### config.mk
export PLATFORM = ihp-sg13g2
export DESIGN_NAME = mem_access_unit
export DESIGN_NICKNAME = d
export VERILOG_FILES = /design/src/rtl/mem_access_unit_pkg.sv /design/src/rtl/mem_access_unit_byte_lane.sv /design/src/rtl/mem_access_unit.sv
export SDC_FILE = /design/constraint.sdc
export NUM_CORES = 1
export LEC_CHECK = 0
export BUFFER_PORTS_ARGS = -buffer_cell sg13g2_buf_2
export CAP_MARGIN = 40
export CORE_MARGIN = 20
export CORE_UTILIZATION = 58
export DETAILED_ROUTE_END_ITERATION = 8
export GPL_TIMING_DRIVEN = 0
export PLACE_DENSITY = 0.89
export SLEW_MARGIN = 10
export SYNTH_ARGS = -nofsm -noshare
export SYNTH_HDL_FRONTEND = slang
export SYNTH_SLANG_ARGS = --single-unit
### constraint.sdc
create_clock -name clk -period 2.2 [get_ports clk]
set_clock_uncertainty 0.1 [all_clocks]
set_input_delay 0 -clock clk [delete_from_list [all_inputs] [get_ports clk]]
set_output_delay 0 -clock clk [all_outputs]
set_load 0.005 [all_outputs]
### src/rtl/mem_access_unit_pkg.sv
// Shared project header for the data-memory access unit.
// Holds the data RAM size, the default word-address width derived from it,
// the CPU access-size encodings, the access FSM state encodings and the
// alignment rule shared by the FSM.
package mem_access_unit_pkg;

  localparam int DATA_W   = 32;
  localparam int RAM_SIZE = 4096;                   // data RAM size in bytes
  localparam int ADDR_W_DEF = $clog2(RAM_SIZE) - 2; // word-address width (10)

  typedef enum logic [1:0] {
    SZ_BYTE = 2'b00,
    SZ_HALF = 2'b01,
    SZ_WORD = 2'b10,
    SZ_RSVD = 2'b11
  } size_e;

  typedef enum logic [1:0] {
    IDLE   = 2'b00,
    ACCESS = 2'b01,
    WRITE  = 2'b10,
    DONE   = 2'b11
  } state_e;

  // An access is rejected when its size is reserved or its byte offset is not
  // a multiple of the access size.
  function automatic logic access_bad(input logic [1:0] size, input logic [1:0] off);
    logic bad;
    bad = 1'b0;
    case (size)
      SZ_HALF: bad = off[0];
      SZ_WORD: bad = (off != 2'b00);
      SZ_RSVD: bad = 1'b1;
      default: bad = 1'b0;
    endcase
    return bad;
  endfunction

endpackage

### src/rtl/mem_access_unit_byte_lane.sv
// byte_lane: combinational lane handling for sub-word accesses.
//   size  - access size encoding (byte / half / word)
//   off   - byte offset inside the 32-bit word (addr[1:0])
//   sext  - sign-extend (1) or zero-extend (0) the extracted lane
//   word  - memory word read at the access address
//   wdata - right-aligned store data
//   ext    - loaded lane, right-aligned and extended
//   merged - memory word with only the addressed lane replaced by wdata
module byte_lane
  import mem_access_unit_pkg::*;
(
  input  logic [1:0]        size,
  input  logic [1:0]        off,
  input  logic              sext,
  input  logic [DATA_W-1:0] word,
  input  logic [DATA_W-1:0] wdata,
  output logic [DATA_W-1:0] ext,
  output logic [DATA_W-1:0] merged
);

  logic [DATA_W-1:0]        shifted;
  logic signed [7:0]        lane_b;
  logic signed [15:0]       lane_h;
  logic signed [DATA_W-1:0] lane_b_sx;
  logic signed [DATA_W-1:0] lane_h_sx;

  always_comb begin
    shifted   = word >> {off, 3'b000};
    lane_b    = shifted[7:0];
    lane_h    = shifted[15:0];
    // Signed-to-signed widening assignment replicates the lane's top bit.
    lane_b_sx = lane_b;
    lane_h_sx = lane_h;
    case (size)
      SZ_BYTE: ext = sext ? lane_b_sx : {24'd0, shifted[7:0]};
      SZ_HALF: ext = sext ? lane_h_sx : {16'd0, shifted[15:0]};
      default: ext = word;
    endcase
  end

  always_comb begin
    merged = word;
    case (size)
      SZ_BYTE: merged[{off, 3'b000} +: 8]        = wdata[7:0];
      SZ_HALF: merged[{off[1], 4'b0000} +: 16]   = wdata[15:0];
      default: merged = wdata;
    endcase
  end

endmodule

### src/rtl/mem_access_unit.sv
// mem_access_unit: single-outstanding load/store unit between a CPU and a
// word-wide data memory with combinational read and posedge write.
//   clk, rst        - clock, synchronous active-high reset
//   req, wr, size,  - CPU request (accepted when ready=1), store select,
//   sext, addr,       access size, load sign-extend, byte address,
//   wdata             right-aligned store data
//   ready           - idle, a request is accepted this cycle
//   done, err       - one-cycle completion pulse, error flag valid with done
//   rdata           - load result, held until the next completed load
//   m_addr, m_din,  - memory word address, write data, write enable
//   m_we, m_dout      and combinational read data
// Sub-word stores are read-modify-write: the word is read in ACCESS, merged,
// and written back in WRITE.
module mem_access_unit
  import mem_access_unit_pkg::*;
#(
  parameter int ADDR_W = ADDR_W_DEF
) (
  input  logic              clk,
  input  logic              rst,
  input  logic              req,
  input  logic              wr,
  input  logic [1:0]        size,
  input  logic              sext,
  input  logic [31:0]       addr,
  input  logic [31:0]       wdata,
  output logic              ready,
  output logic              done,
  output logic              err,
  output logic [31:0]       rdata,
  output logic [ADDR_W-1:0] m_addr,
  output logic [31:0]       m_din,
  output logic              m_we,
  input  logic [31:0]       m_dout
);

  state_e state_q, state_d;

  logic              wr_p0;
  logic [1:0]        size_p0;
  logic              sext_p0;
  logic [ADDR_W+1:0] addr_p0;
  logic [31:0]       wdata_p0;
  logic [31:0]       merged_p1;
  logic [31:0]       rdata_q;

  logic              bad;
  logic              load_en;
  logic              merge_en;
  logic [31:0]       lane_ext;
  logic [31:0]       lane_merged;

  logic              unused_addr;
  assign unused_addr = ^addr[31:ADDR_W+2];

  assign bad    = access_bad(size_p0, addr_p0[1:0]);
  assign m_addr = addr_p0[ADDR_W+1:2];
  assign rdata  = rdata_q;

  byte_lane u_lane (
    .size   (size_p0),
    .off    (addr_p0[1:0]),
    .sext   (sext_p0),
    .word   (m_dout),
    .wdata  (wdata_p0),
    .ext    (lane_ext),
    .merged (lane_merged)
  );

  always_ff @(posedge clk) begin
    if (rst) state_q <= IDLE;
    else     state_q <= state_d;
  end

  // m_we is gated by rst so a write cycle that coincides with reset is dropped.
  always_comb begin
    state_d  = state_q;
    ready    = 1'b0;
    done     = 1'b0;
    err      = 1'b0;
    m_we     = 1'b0;
    m_din    = merged_p1;
    load_en  = 1'b0;
    merge_en = 1'b0;
    case (state_q)
      IDLE: begin
        ready = 1'b1;
        if (req) state_d = ACCESS;
      end
      ACCESS: begin
        state_d = DONE;
        if (!bad) begin
          if (!wr_p0) begin
            load_en = 1'b1;
          end else if (size_p0 == SZ_WORD) begin
            m_we  = !rst;
            m_din = wdata_p0;
          end else begin
            merge_en = 1'b1;
            state_d  = WRITE;
          end
        end
      end
      WRITE: begin
        m_we    = !rst;
        state_d = DONE;
      end
      DONE: begin
        done    = 1'b1;
        err     = bad;
        state_d = IDLE;
      end
      default: state_d = IDLE;
    endcase
  end

  // Stage p0: request capture at accept
  always_ff @(posedge clk) begin
    if (ready && req) begin
      wr_p0    <= wr;
      size_p0  <= size;
      sext_p0  <= sext;
      addr_p0  <= addr[ADDR_W+1:0];
      wdata_p0 <= wdata;
    end
  end

  // Stage p1: merged word for the read-modify-write path
  always_ff @(posedge clk) begin
    if (merge_en) merged_p1 <= lane_merged;
  end

  always_ff @(posedge clk) begin
    if (rst)          rdata_q <= '0;
    else if (load_en) rdata_q <= lane_ext;
  end

endmodule

==> results of run 1 <==
metrics by stage:
step	cells	hold slack (ns)	power (mW)	TNS [ns]
2_1_floorplan	686	-0.0751	4.94	0
5_1_grt	1054	0.00226	8.38	-1.51
3_3_place_gp	846	0.0596	5.61	0
4_1_cts	1047	0.00364	7.72	0
3_5_place_dp	889	0.0589	5.78	0
6_report	1054	0.0230	8.16	-0.0799
where the power goes:
part           switching, mW  internal, mW
registers              0.342          3.55
clock network          0.768          1.10
logic                   1.23          1.17
what timing repair did:
item                                    CTS  global route
endpoints found under the setup margin    0            29
endpoints found under the hold margin   114             6
setup buffers                             0             1
hold buffers                             95             6
resized for setup                         0             7
registers in the layout, summed over array words and instances (netlist names):
register   cells
sext_p0        1
state_q        2
wdata_p0      32
rdata         32
merged_p1     32
size_p0        2
wr_p0          1
addr_p0       12
critical path, cell delays in order (launching register included):
cell	delay [ns]
dfrbpq_1	0.18
buf_4	0.08
buf_1	0.16
inv_1	0.16
buf_1	0.16
nand2_1	0.09
o21ai_1	0.13
a22oi_1	0.12
dlygate4sd3_1	0.41
a21oi_1	0.12
dlygate4sd3_1	0.42
routing by layer:
| metal | vias up | GRT usage, % | wire length, um |
|---|---|---|---|
| Metal5 | - | 0 | 763 |
| Metal4 | 139 | 5.40 | 7950 |
| Metal3 | 884 | 21.1 | 15100 |
| Metal2 | 3381 | 39.1 | 17900 |
| Metal1 | 3024 | - | - |
how the worst max path moves through the flow:
stage                                       start                       to  slack, ns  cells past startpoint
final                        addr_p0[0]$_DFFE_PP_   rdata[31]$_SDFFE_PP0P_      -0.04                     10
after global routing         size_p0[1]$_DFFE_PP_                 m_din[9]      -0.11                     10
after floorplan              size_p0[0]$_DFFE_PP_   merged_p1[7]$_DFFE_PP_       1.03                      6
after detailed placement     size_p0[1]$_DFFE_PP_  merged_p1[23]$_DFFE_PP_       0.39                     12
after global placement    state_q[1]$_SDFFE_PP0P_     addr_p0[9]$_DFFE_PP_       0.89                      5
after CTS                    size_p0[1]$_DFFE_PP_                 m_din[8]       0.02                     10
final cells by class:
| class | count | area [um^2] |
|---|---|---|
| sequential | 114 | 5580 |
| timing repair buffer | 305 | 3430 |
| buffer | 60 | 510 |
| fill | 464 | 1970 |
| multi-input combinational | 392 | 4810 |
| inverter | 6 | 34.5 |
| clock inverter | 14 | 76.2 |
| tie | 114 | 827 |
| clock buffer | 49 | 856 |
logic make-up after synthesis:
group	Yosys count	synth area share [%]
other cells	1	0.0664
buf+inv	66	4.98
compound gates	129	12.2
flops	114	51.1
mux	123	20.6
simple gates	140	11.1
cells in the final DEF (no fill, tap or decap):
cell,synthesis,final
dlygate4sd3_1,0,101
nor2_1,26,26
and2_1,4,4
nor2b_2,1,1
mux4_1,1,1
nand2_1,34,33
a221oi_1,14,14
nor3_2,2,2
tiehi,1,114
a21o_1,1,1
o21ai_1,42,42
nor3_1,3,3
dfrbpq_1,114,114
nand2b_1,3,3
buf_1,37,75
nand3_1,43,43
a21oi_1,32,32
nor2b_1,2,2
a21oi_2,3,3
or3_1,1,1
mux2_1,122,122
buf_4,6,39
inv_1,5,19
inv_2,1,1
or2_1,3,3
nand2_2,0,1
buf_8,0,16
a22oi_1,37,37
buf_2,17,183
nor2_2,2,2
nand4_1,15,15
and3_1,1,1
==> impl_metrics.env, run 1 <==
export IMPL_synth_warnings=1
export IMPL_fin_nets=1145
export IMPL_cp_arrival_ns=2.45
export IMPL_period_minus_slack_ns=2.24
export IMPL_totalWireLength_um=41700
export IMPL_drv_fanout=1
export IMPL_path_class="reg2reg"
export IMPL_track_usage_pct=15.7
export IMPL_hp_class="in2reg"
export IMPL_crit_path_end_kind="register"
export IMPL_synth_commonest_cells="122 x mux2_1, 114 x dfrbpq_1, 43 x nand3_1, 42 x o21ai_1"
export IMPL_dieArea_um2=31400
export IMPL_min_to="addr_p0[10]$_DFFE_PP_"
export IMPL_synth_main_ff_cell="dfrbpq_1"
export IMPL_dpl_cell_area_um2=13500
export IMPL_vias=7428
export IMPL_avgSynthCellArea_um2=19.1
export IMPL_utilization_pct=89.1
export IMPL_synth_area_top_cells="dfrbpq_1 51%, mux2_1 20%, a22oi_1 3.7%"
export IMPL_power_density_nw_per_um2=506
export IMPL_start_util_pct=60.4
export IMPL_slew_violations=0
export IMPL_grt_pass1_wl_um=54100
export IMPL_antenna_left=0
export IMPL_vias_per_cell=7.05
export IMPL_start_kind="register"
export IMPL_maxCapViolCount=0
export IMPL_finalInstanceArea_um2=16100
export IMPL_n_antenna_cell=0
export IMPL_die_w_um=177
export IMPL_hold_viol_final=0
export IMPL_yosysSeqAreaShare_pct=51.1
export IMPL_synth_most_common_cell="mux2_1"
export IMPL_drtPass1Iterations=5
export IMPL_worst_pin_slew_ns=0.368
export IMPL_setup_viol=3
export IMPL_cts_buffers=49
export IMPL_leakagePower_nw=296
export IMPL_area_growth_pct=47.4
export IMPL_nWellTaps=0
export IMPL_ys_ff_latch=114
export IMPL_cts_buffer_depth=3
export IMPL_antenna_found_initial=0
export IMPL_grt_overflow_total=0
export IMPL_synth_top_area_share_pct=51.1
export IMPL_avgRoutedWirePerCell_um=39.6
export IMPL_clock_sinks=114
export IMPL_synth_cells=573
export IMPL_ir_drop_mv=6.62
export IMPL_drtIter0Drc=981
export IMPL_fin_ws_ns=-0.0363
export IMPL_gp_congestion=0.563
export IMPL_holdPathStages=3
export IMPL_synth_top_cell_by_area="dfrbpq_1"
export IMPL_rr_worst_depth=10
export IMPL_cts_root_buf="buf_4"
export IMPL_cts_tree="built"
export IMPL_pre_cts_ws_ns=0.393
export IMPL_ys_types=29
export IMPL_grt_max_degree=17
export IMPL_grt_pass1_vias=6923
export IMPL_clkSlewWorstSetupHoldPaths_ns=0.05
export IMPL_crit_required_ns=2.41
export IMPL_drive_gt1_share_pct=23.5
export IMPL_violations="max-fanout violations, negative setup slack"
export IMPL_synth_cell_area_um2=10900
export IMPL_max_slew_margin_rel_pct=85.3
export IMPL_rows=35
export IMPL_dp_hpwl_um=23500
export IMPL_rr_startpoint="addr_p0[0]$_DFFE_PP_"
export IMPL_status="finished, violations left"
export IMPL_port_buffers=160
export IMPL_core_area_um2=18100
export IMPL_regToRegEndpoint="rdata[31]$_SDFFE_PP0P_"
export IMPL_cts_htree_levels=5
export IMPL_die_height_um=177
export IMPL_holdCritStartpoint="addr[10]"
export IMPL_rrSetupSlack_ns=-0.04
export IMPL_min_period_over_period_pct=102
export IMPL_critPathMaxFanout=8
export IMPL_ios=181
export IMPL_insertion_delay_ns=0.43
export IMPL_drc=0
export IMPL_max_freq_mhz=447
Note: power is estimated with default switching activity, not from simulation.
==> run 2: changes to the inputs <==
ABC_AREA = 1   (was not set)
CORE_UTILIZATION = 59   (was 58)
GPL_TIMING_DRIVEN = not set   (was 0)
==> run 2 against run 1 <==
- the flow finishes with violations (max-fanout violations)
- clock power increased by 64%
- via count increased by 0.90%
- synthesized cell count increased by 37%
- sequential share of layout area decreased by 1.5 points
- worst setup slack improved by 0.22 ns
- area after synthesis increased by 6.3%
- total power increased by 31%
- die area increased by 3.5%
- sequential power increased by 11%
- design area increased by 4.6%
- worst hold slack improved by 0.052 ns
- first-iteration DRC count decreased by 19%
- largest cell class unchanged
==> impl_metrics.env, run 2 <==
export IMPL_power_density_nw_per_um2=632
export IMPL_drc=0
export IMPL_drtPass1Iterations=5
export IMPL_setup_viol=0
export IMPL_final_instance_count_excl_fill=1227
export IMPL_nWellTaps=0
export IMPL_insertion_delay_ns=0.37
export IMPL_synth_main_ff_cell="dfrbpq_1"
export IMPL_grt_pass1_wl_um=54300
export IMPL_drtIter0Drc=795
export IMPL_fin_ws_ns=0.179
export IMPL_crit_path_end_kind="register"
export IMPL_vias_per_cell=6.11
export IMPL_dieArea_um2=32500
export IMPL_crit_path_frequent_cell="buf_1"
export IMPL_grt_max_degree=17
export IMPL_synth_top_area_share_pct=48.0
export IMPL_synth_area_top_cells="dfrbpq_1 48%, nand2_1 11%, mux2_1 6.9%"
export IMPL_area_growth_pct=45.1
export IMPL_crit_required_ns=2.33
export IMPL_synth_cells=785
export IMPL_max_slew_margin_rel_pct=81.5
export IMPL_slew_violations=0
export IMPL_pre_cts_ws_ns=0.599
export IMPL_rrSetupSlack_ns=0.18
export IMPL_core_area_um2=19100
export IMPL_port_buffers=160
export IMPL_ir_drop_mv=8.16
export IMPL_min_period_over_period_pct=91.9
export IMPL_synth_commonest_cells="183 x nand2_1, 114 x dfrbpq_1, 88 x o21ai_1, 87 x nor2_1, 63 x a21oi_1"
export IMPL_crit_chain="buf_1 -> inv_2 -> nor2_1 -> buf_1 -> nand2_1 -> nand3_1 -> dlygate4sd3_1 -> a22oi_1 -> a21oi_1"
export IMPL_holdPathStages=3
export IMPL_rows=36
export IMPL_synth_cell_area_um2=11600
export IMPL_hp_class="in2reg"
export IMPL_dr_wl_metal4_um=4230
export IMPL_rr_startpoint="addr_p0[0]$_DFFE_PP_"
export IMPL_clkSlewWorstSetupHoldPaths_ns=0.02
export IMPL_path_class="reg2reg"
export IMPL_synth_top_cell_by_area="dfrbpq_1"
export IMPL_clock_sinks=114
export IMPL_cts_buffer_depth=3
export IMPL_cp_arrival_ns=2.15
export IMPL_die_w_um=180
export IMPL_ys_ff_latch=114
export IMPL_slowest_stage="dlygate4sd3_1"
export IMPL_fin_nets=1318
export IMPL_dr_wl_metal3_um=13800
export IMPL_fin_tns_setup_ns=0
export IMPL_max_freq_mhz=495
export IMPL_vias=7495
export IMPL_min_to="state_q[1]$_SDFFE_PP0P_"
export IMPL_hold_viol_final=0
export IMPL_drive_gt1_share_pct=19.6
export IMPL_start_util_pct=61.0
export IMPL_regToRegEndpoint="rdata[2]$_SDFFE_PP0P_"
export IMPL_status="finished, violations left"
export IMPL_synth_compound_area_share_pct=13.6
export IMPL_grt_overflow_total=0
export IMPL_cts_htree_levels=5
export IMPL_start_kind="register"
export IMPL_max_stage_delay_ns=0.38
export IMPL_maxCapViolCount=0
export IMPL_rr_worst_depth=9
export IMPL_synth_warnings=1
export IMPL_track_usage_pct=14.8
export IMPL_synth_most_common_cell="nand2_1"
export IMPL_critPathMaxFanout=8
export IMPL_synth_xor_area_share_pct=0
export IMPL_ios=181
export IMPL_antenna_found_initial=0
export IMPL_dp_hpwl_um=22400
export IMPL_cts_root_buf="buf_8"
export IMPL_synthMuxAreaShare_pct=6.87
export IMPL_synth_simple_gate_area_share_pct=22.4
export IMPL_n_antenna_cell=0
export IMPL_period_minus_slack_ns=2.02
export IMPL_holdCritStartpoint="rst"
export IMPL_rsz0062_at_grt="no"
export IMPL_antenna_left=0
export IMPL_final_common_cell="nand2_1"
export IMPL_avgSynthCellArea_um2=14.8
export IMPL_violations="max-fanout violations"
export IMPL_totalWireLength_um=36600
export IMPL_final_cell_mix="183 x nand2_1, 166 x buf_2, 114 x dfrbpq_1, 114 x tiehi, 93 x dlygate4sd3_1"
export IMPL_ctsResizeCount=0
export IMPL_cts_tree="built"
export IMPL_drv_fanout=1
export IMPL_leakagePower_nw=312
export IMPL_grt_pass1_vias=7166
export IMPL_avgRoutedWirePerCell_um=29.8
export IMPL_worst_pin_slew_ns=0.463
export IMPL_yosysSeqAreaShare_pct=48.0
export IMPL_wl_metal2_um=18400
export IMPL_synth_comb_area_leader="simple AND/OR/NAND/NOR gates"
export IMPL_cts_buffers=49
export IMPL_gp_congestion=0.567
export IMPL_die_height_um=180
export IMPL_ys_types=24
export IMPL_dpl_cell_count=1069
run 2: cell count changes after synthesis, sizes merged, moves of 3 or more:
cell    before  now
nand2       34  188
mux2       122   44
nor2        28   96
inv          6   64
o21ai       42   88
a21oi       35   64
a22oi       37   18
nand3       43   27
a221oi      14    0
and2         4    0
buf         60   57
nand4       15   12
or2          3    0
run 2: how the worst max path moves through the flow:
stage | startpoint | slack, ns | to | cells after the start
after floorplan | addr_p0[1]$_DFFE_PP_ | 1.08 | rdata[28]$_SDFFE_PP0P_ | 10
after global placement | size_p0[0]$_DFFE_PP_ | 0.64 | merged_p1[21]$_DFFE_PP_ | 10
after detailed placement | size_p0[0]$_DFFE_PP_ | 0.60 | merged_p1[23]$_DFFE_PP_ | 10
after CTS | size_p0[1]$_DFFE_PP_ | 0.17 | m_din[16] | 8
after global routing | addr_p0[0]$_DFFE_PP_ | 0.16 | rdata[2]$_SDFFE_PP0P_ | 9
final | addr_p0[0]$_DFFE_PP_ | 0.18 | rdata[2]$_SDFFE_PP0P_ | 9
run 2: stage by stage:
step           hold slack, ns  util, %  power [mW]  cell area, um^2
2_1_floorplan         -0.0751        -        6.08            12400
3_3_place_gp           0.0655     72.1        6.94            13700
3_5_place_dp           0.0650     72.1        7.05            13700
4_1_cts                0.0547     88.3        10.3            16800
5_1_grt                0.0546     88.4        11.1            16900
6_report               0.0748     88.4        10.7            16900
run 2: power breakdown:
part	internal, mW	total (mW)	switching [mW]
Combinational	1.38	3.25	1.86
Clock	2.17	3.07	0.904
Sequential	3.90	4.33	0.432
Total	7.45	10.7	3.20
run 2: timing repair:
| action | 4_1_cts | 5_1_grt |
|---|---|---|
| setup endpoints to repair | 0 | 1 |
| endpoints found under the hold margin | 114 | 0 |
| setup buffers | 0 | 2 |
| hold buffers | 93 | 0 |
run 2: critical path: cells and delay by family, from the launching register on:
kind	cells	cell delay [ns]
AND/OR/NAND/NOR	3	0.46
buffers and inverters	4	0.93
flip-flops	1	0.21
AO/OA/AOI/OAI	2	0.20
run 2: kinds of logic after synthesis:
| logic type | Yosys count |
|---|---|
| DFF | 114 |
| other | 1 |
| AOI/OAI and AO/OA | 170 |
| buffers and inverters | 121 |
| muxes | 44 |
| and+or+nand+nor | 335 |
run 2: routing by layer:
layer	up-vias	share of wire, %	global-route usage, %
Metal1	3422	-	-
Metal2	3383	50	39.6
Metal3	662	38	19.6
Metal4	28	12	2.41
Metal5	-	0.47	0.138
run 2: layout make-up:
class	count	area [um^2]
Clock inverter	14	76.2
Clock buffer	49	1500
Tie cell	114	827
Inverter	64	365
Multi-Input combinational cell	549	4980
Sequential cell	114	5580
Fill cell	551	2210
Timing Repair Buffer	323	3530
==> run 3: changes to the inputs <==
ABC_AREA = 0   (was 1)
CORE_UTILIZATION = 58   (was 59)
==> run 3 against run 2 <==
- the run still ends with max-fanout violations unresolved
- worst hold slack worse by 0.049 ns
- first-iteration DRC count fell by 11%
- via count shrank 14%
- highest routed layer unchanged
==> impl_metrics.env, run 3 (same netlist as run 1, synthesis figures left out) <==
export IMPL_n_antenna_cell=0
export IMPL_fillers=539
export IMPL_globalRoutemetal2Util_pct=36.7
export IMPL_status="finished, violations left"
export IMPL_max_stage_delay_ns=0.40
export IMPL_min_period_over_period_pct=97.1
export IMPL_ir_drop_mv=7.21
export IMPL_critPathTopFamily="buffers and inverters"
export IMPL_dr_wl_metal4_um=3900
export IMPL_drtPass1Iterations=5
export IMPL_setup_viol=0
export IMPL_worst_pin_slew_ns=0.355
export IMPL_period_minus_slack_ns=2.14
export IMPL_start_util_pct=60.4
export IMPL_drc=0
export IMPL_finalInstanceArea_um2=15600
export IMPL_cts_root_buf="buf_4"
export IMPL_critPathMaxFanout=8
export IMPL_drv_fanout=1
export IMPL_cts_htree_levels=5
export IMPL_grtUsagemetal3_pct=19.0
export IMPL_dr_wl_metal3_um=12600
export IMPL_grt_metal4_usage_pct=2.80
export IMPL_hp_class="in2reg"
export IMPL_grt_pass1_vias=6343
export IMPL_maxCapViolCount=0
export IMPL_dp_hpwl_um=21300
export IMPL_drive_gt1_share_pct=22.8
export IMPL_rrSetupSlack_ns=0.06
export IMPL_nWellTaps=0
export IMPL_ios=181
export IMPL_crit_chain="buf_1 -> buf_1 -> nand2_1 -> o21ai_1 -> a22oi_1 -> dlygate4sd3_1 -> a21oi_1 -> dlygate4sd3_1"
export IMPL_violations="max-fanout violations"
export IMPL_vias_per_cell=6.43
export IMPL_leakagePower_nw=313
export IMPL_area_growth_pct=42.5
export IMPL_multiInputGateArea_um2=4810
export IMPL_gp_congestion=0.563
export IMPL_final_common_cell="buf_2"
export IMPL_grt_max_degree=17
export IMPL_rows=35
export IMPL_cts_buffers=49
export IMPL_track_usage_pct=14.0
export IMPL_drtIter0Drc=711
export IMPL_final_cell_mix="167 x buf_2, 122 x mux2_1, 114 x dfrbpq_1, 114 x tiehi, 91 x dlygate4sd3_1"
export IMPL_cp_arrival_ns=2.35
export IMPL_totalWireLength_um=33100
export IMPL_antenna_found_initial=0
export IMPL_power_density_nw_per_um2=495
export IMPL_slowest_stage="dlygate4sd3_1"
export IMPL_avgRoutedWirePerCell_um=33.1
export IMPL_max_slew_margin_rel_pct=85.8
export IMPL_seq_area_um2=5580
export IMPL_max_freq_mhz=468
export IMPL_dieArea_um2=31400
export IMPL_grt_pass1_wl_um=48400
export IMPL_start_kind="register"
export IMPL_cts_buffer_depth=3
export IMPL_fin_nets=1091
export IMPL_clkSlewWorstSetupHoldPaths_ns=0.05
export IMPL_vias=6430
export IMPL_wl_metal2_um=16500
export IMPL_antenna_left=0
export IMPL_insertion_delay_ns=0.43
export IMPL_port_buffers=160
export IMPL_core_area_um2=18100
export IMPL_rsz0062_at_grt="no"
export IMPL_finalPower_mw=7.72
export IMPL_timing_critical_path_buf_inv=4
export IMPL_die_height_um=177
export IMPL_path_class="reg2reg"
export IMPL_clock_sinks=114
export IMPL_die_w_um=177
export IMPL_grt_overflow_total=0
export IMPL_dpl_cell_area_um2=13100
export IMPL_slew_violations=0
export IMPL_crit_path_end_kind="register"
export IMPL_top_usage_layer="Metal2"
export IMPL_fin_tns_setup_ns=0
export IMPL_whs_ns=0.0254
export IMPL_cts_tree="built"
export IMPL_hold_viol_final=0
export IMPL_crit_required_ns=2.42
## run 3: report_power, final
group	switching (mW)	internal, mW
clock	0.714	1.10
sequential	0.314	3.56
combinational	0.980	1.06
total	2.01	5.71
## run 3: timing repair
| item | in CTS | in global routing |
|---|---|---|
| endpoints found under the hold margin | 114 | 0 |
| setup buffers | 0 | 2 |
| setup endpoints to repair | 0 | 2 |
| hold buffers | 91 | 0 |
| resized for setup | 0 | 1 |
## run 3: through the flow
stage	std cells	util [%]	setup WS (ns)
detailed placement	844	72.6	0.509
global route	1000	86.1	0.00280
CTS	998	86.0	0.158
finish	1000	86.1	0.0630
floorplan	686	-	1.03
global placement	844	72.6	0.607
## run 3: final timing paths
check                                             start                       to  depth (start not counted)
worst max-delay path               size_p0[0]$_DFFE_PP_   rdata[31]$_SDFFE_PP0P_                          8
worst min-delay path                                rst  state_q[0]$_SDFFE_PP0P_                          3
worst max register to register     size_p0[0]$_DFFE_PP_   rdata[31]$_SDFFE_PP0P_                          8
worst min register to register  merged_p1[15]$_DFFE_PP_  merged_p1[15]$_DFFE_PP_                          2
## run 3: worst reg2reg max path: stages (launching register included)
cell and delay, ns:
dfrbpq_1 0.26, buf_1 0.19, buf_1 0.20, nand2_1 0.17
o21ai_1 0.13, a22oi_1 0.10, dlygate4sd3_1 0.40, a21oi_1 0.08
dlygate4sd3_1 0.38
## run 3: area by class of cell
| cell class | instances | share of cell area (%) |
|---|---|---|
| tie cells | 114 | 5.31 |
| inverters | 6 | 0.221 |
| clock inverters | 14 | 0.489 |
| flip-flops and latches | 114 | 35.8 |
| clock buffers | 49 | 5.49 |
| multi-input cells | 392 | 30.8 |
| repair buffers | 311 | 21.8 |
## run 3: metal layers
metal / vias up / part of all wire [%]
Metal5: - / 0.43
Metal4: 23 / 12
Metal3: 515 / 38
Metal2: 2977 / 50
Metal1: 2915 / -
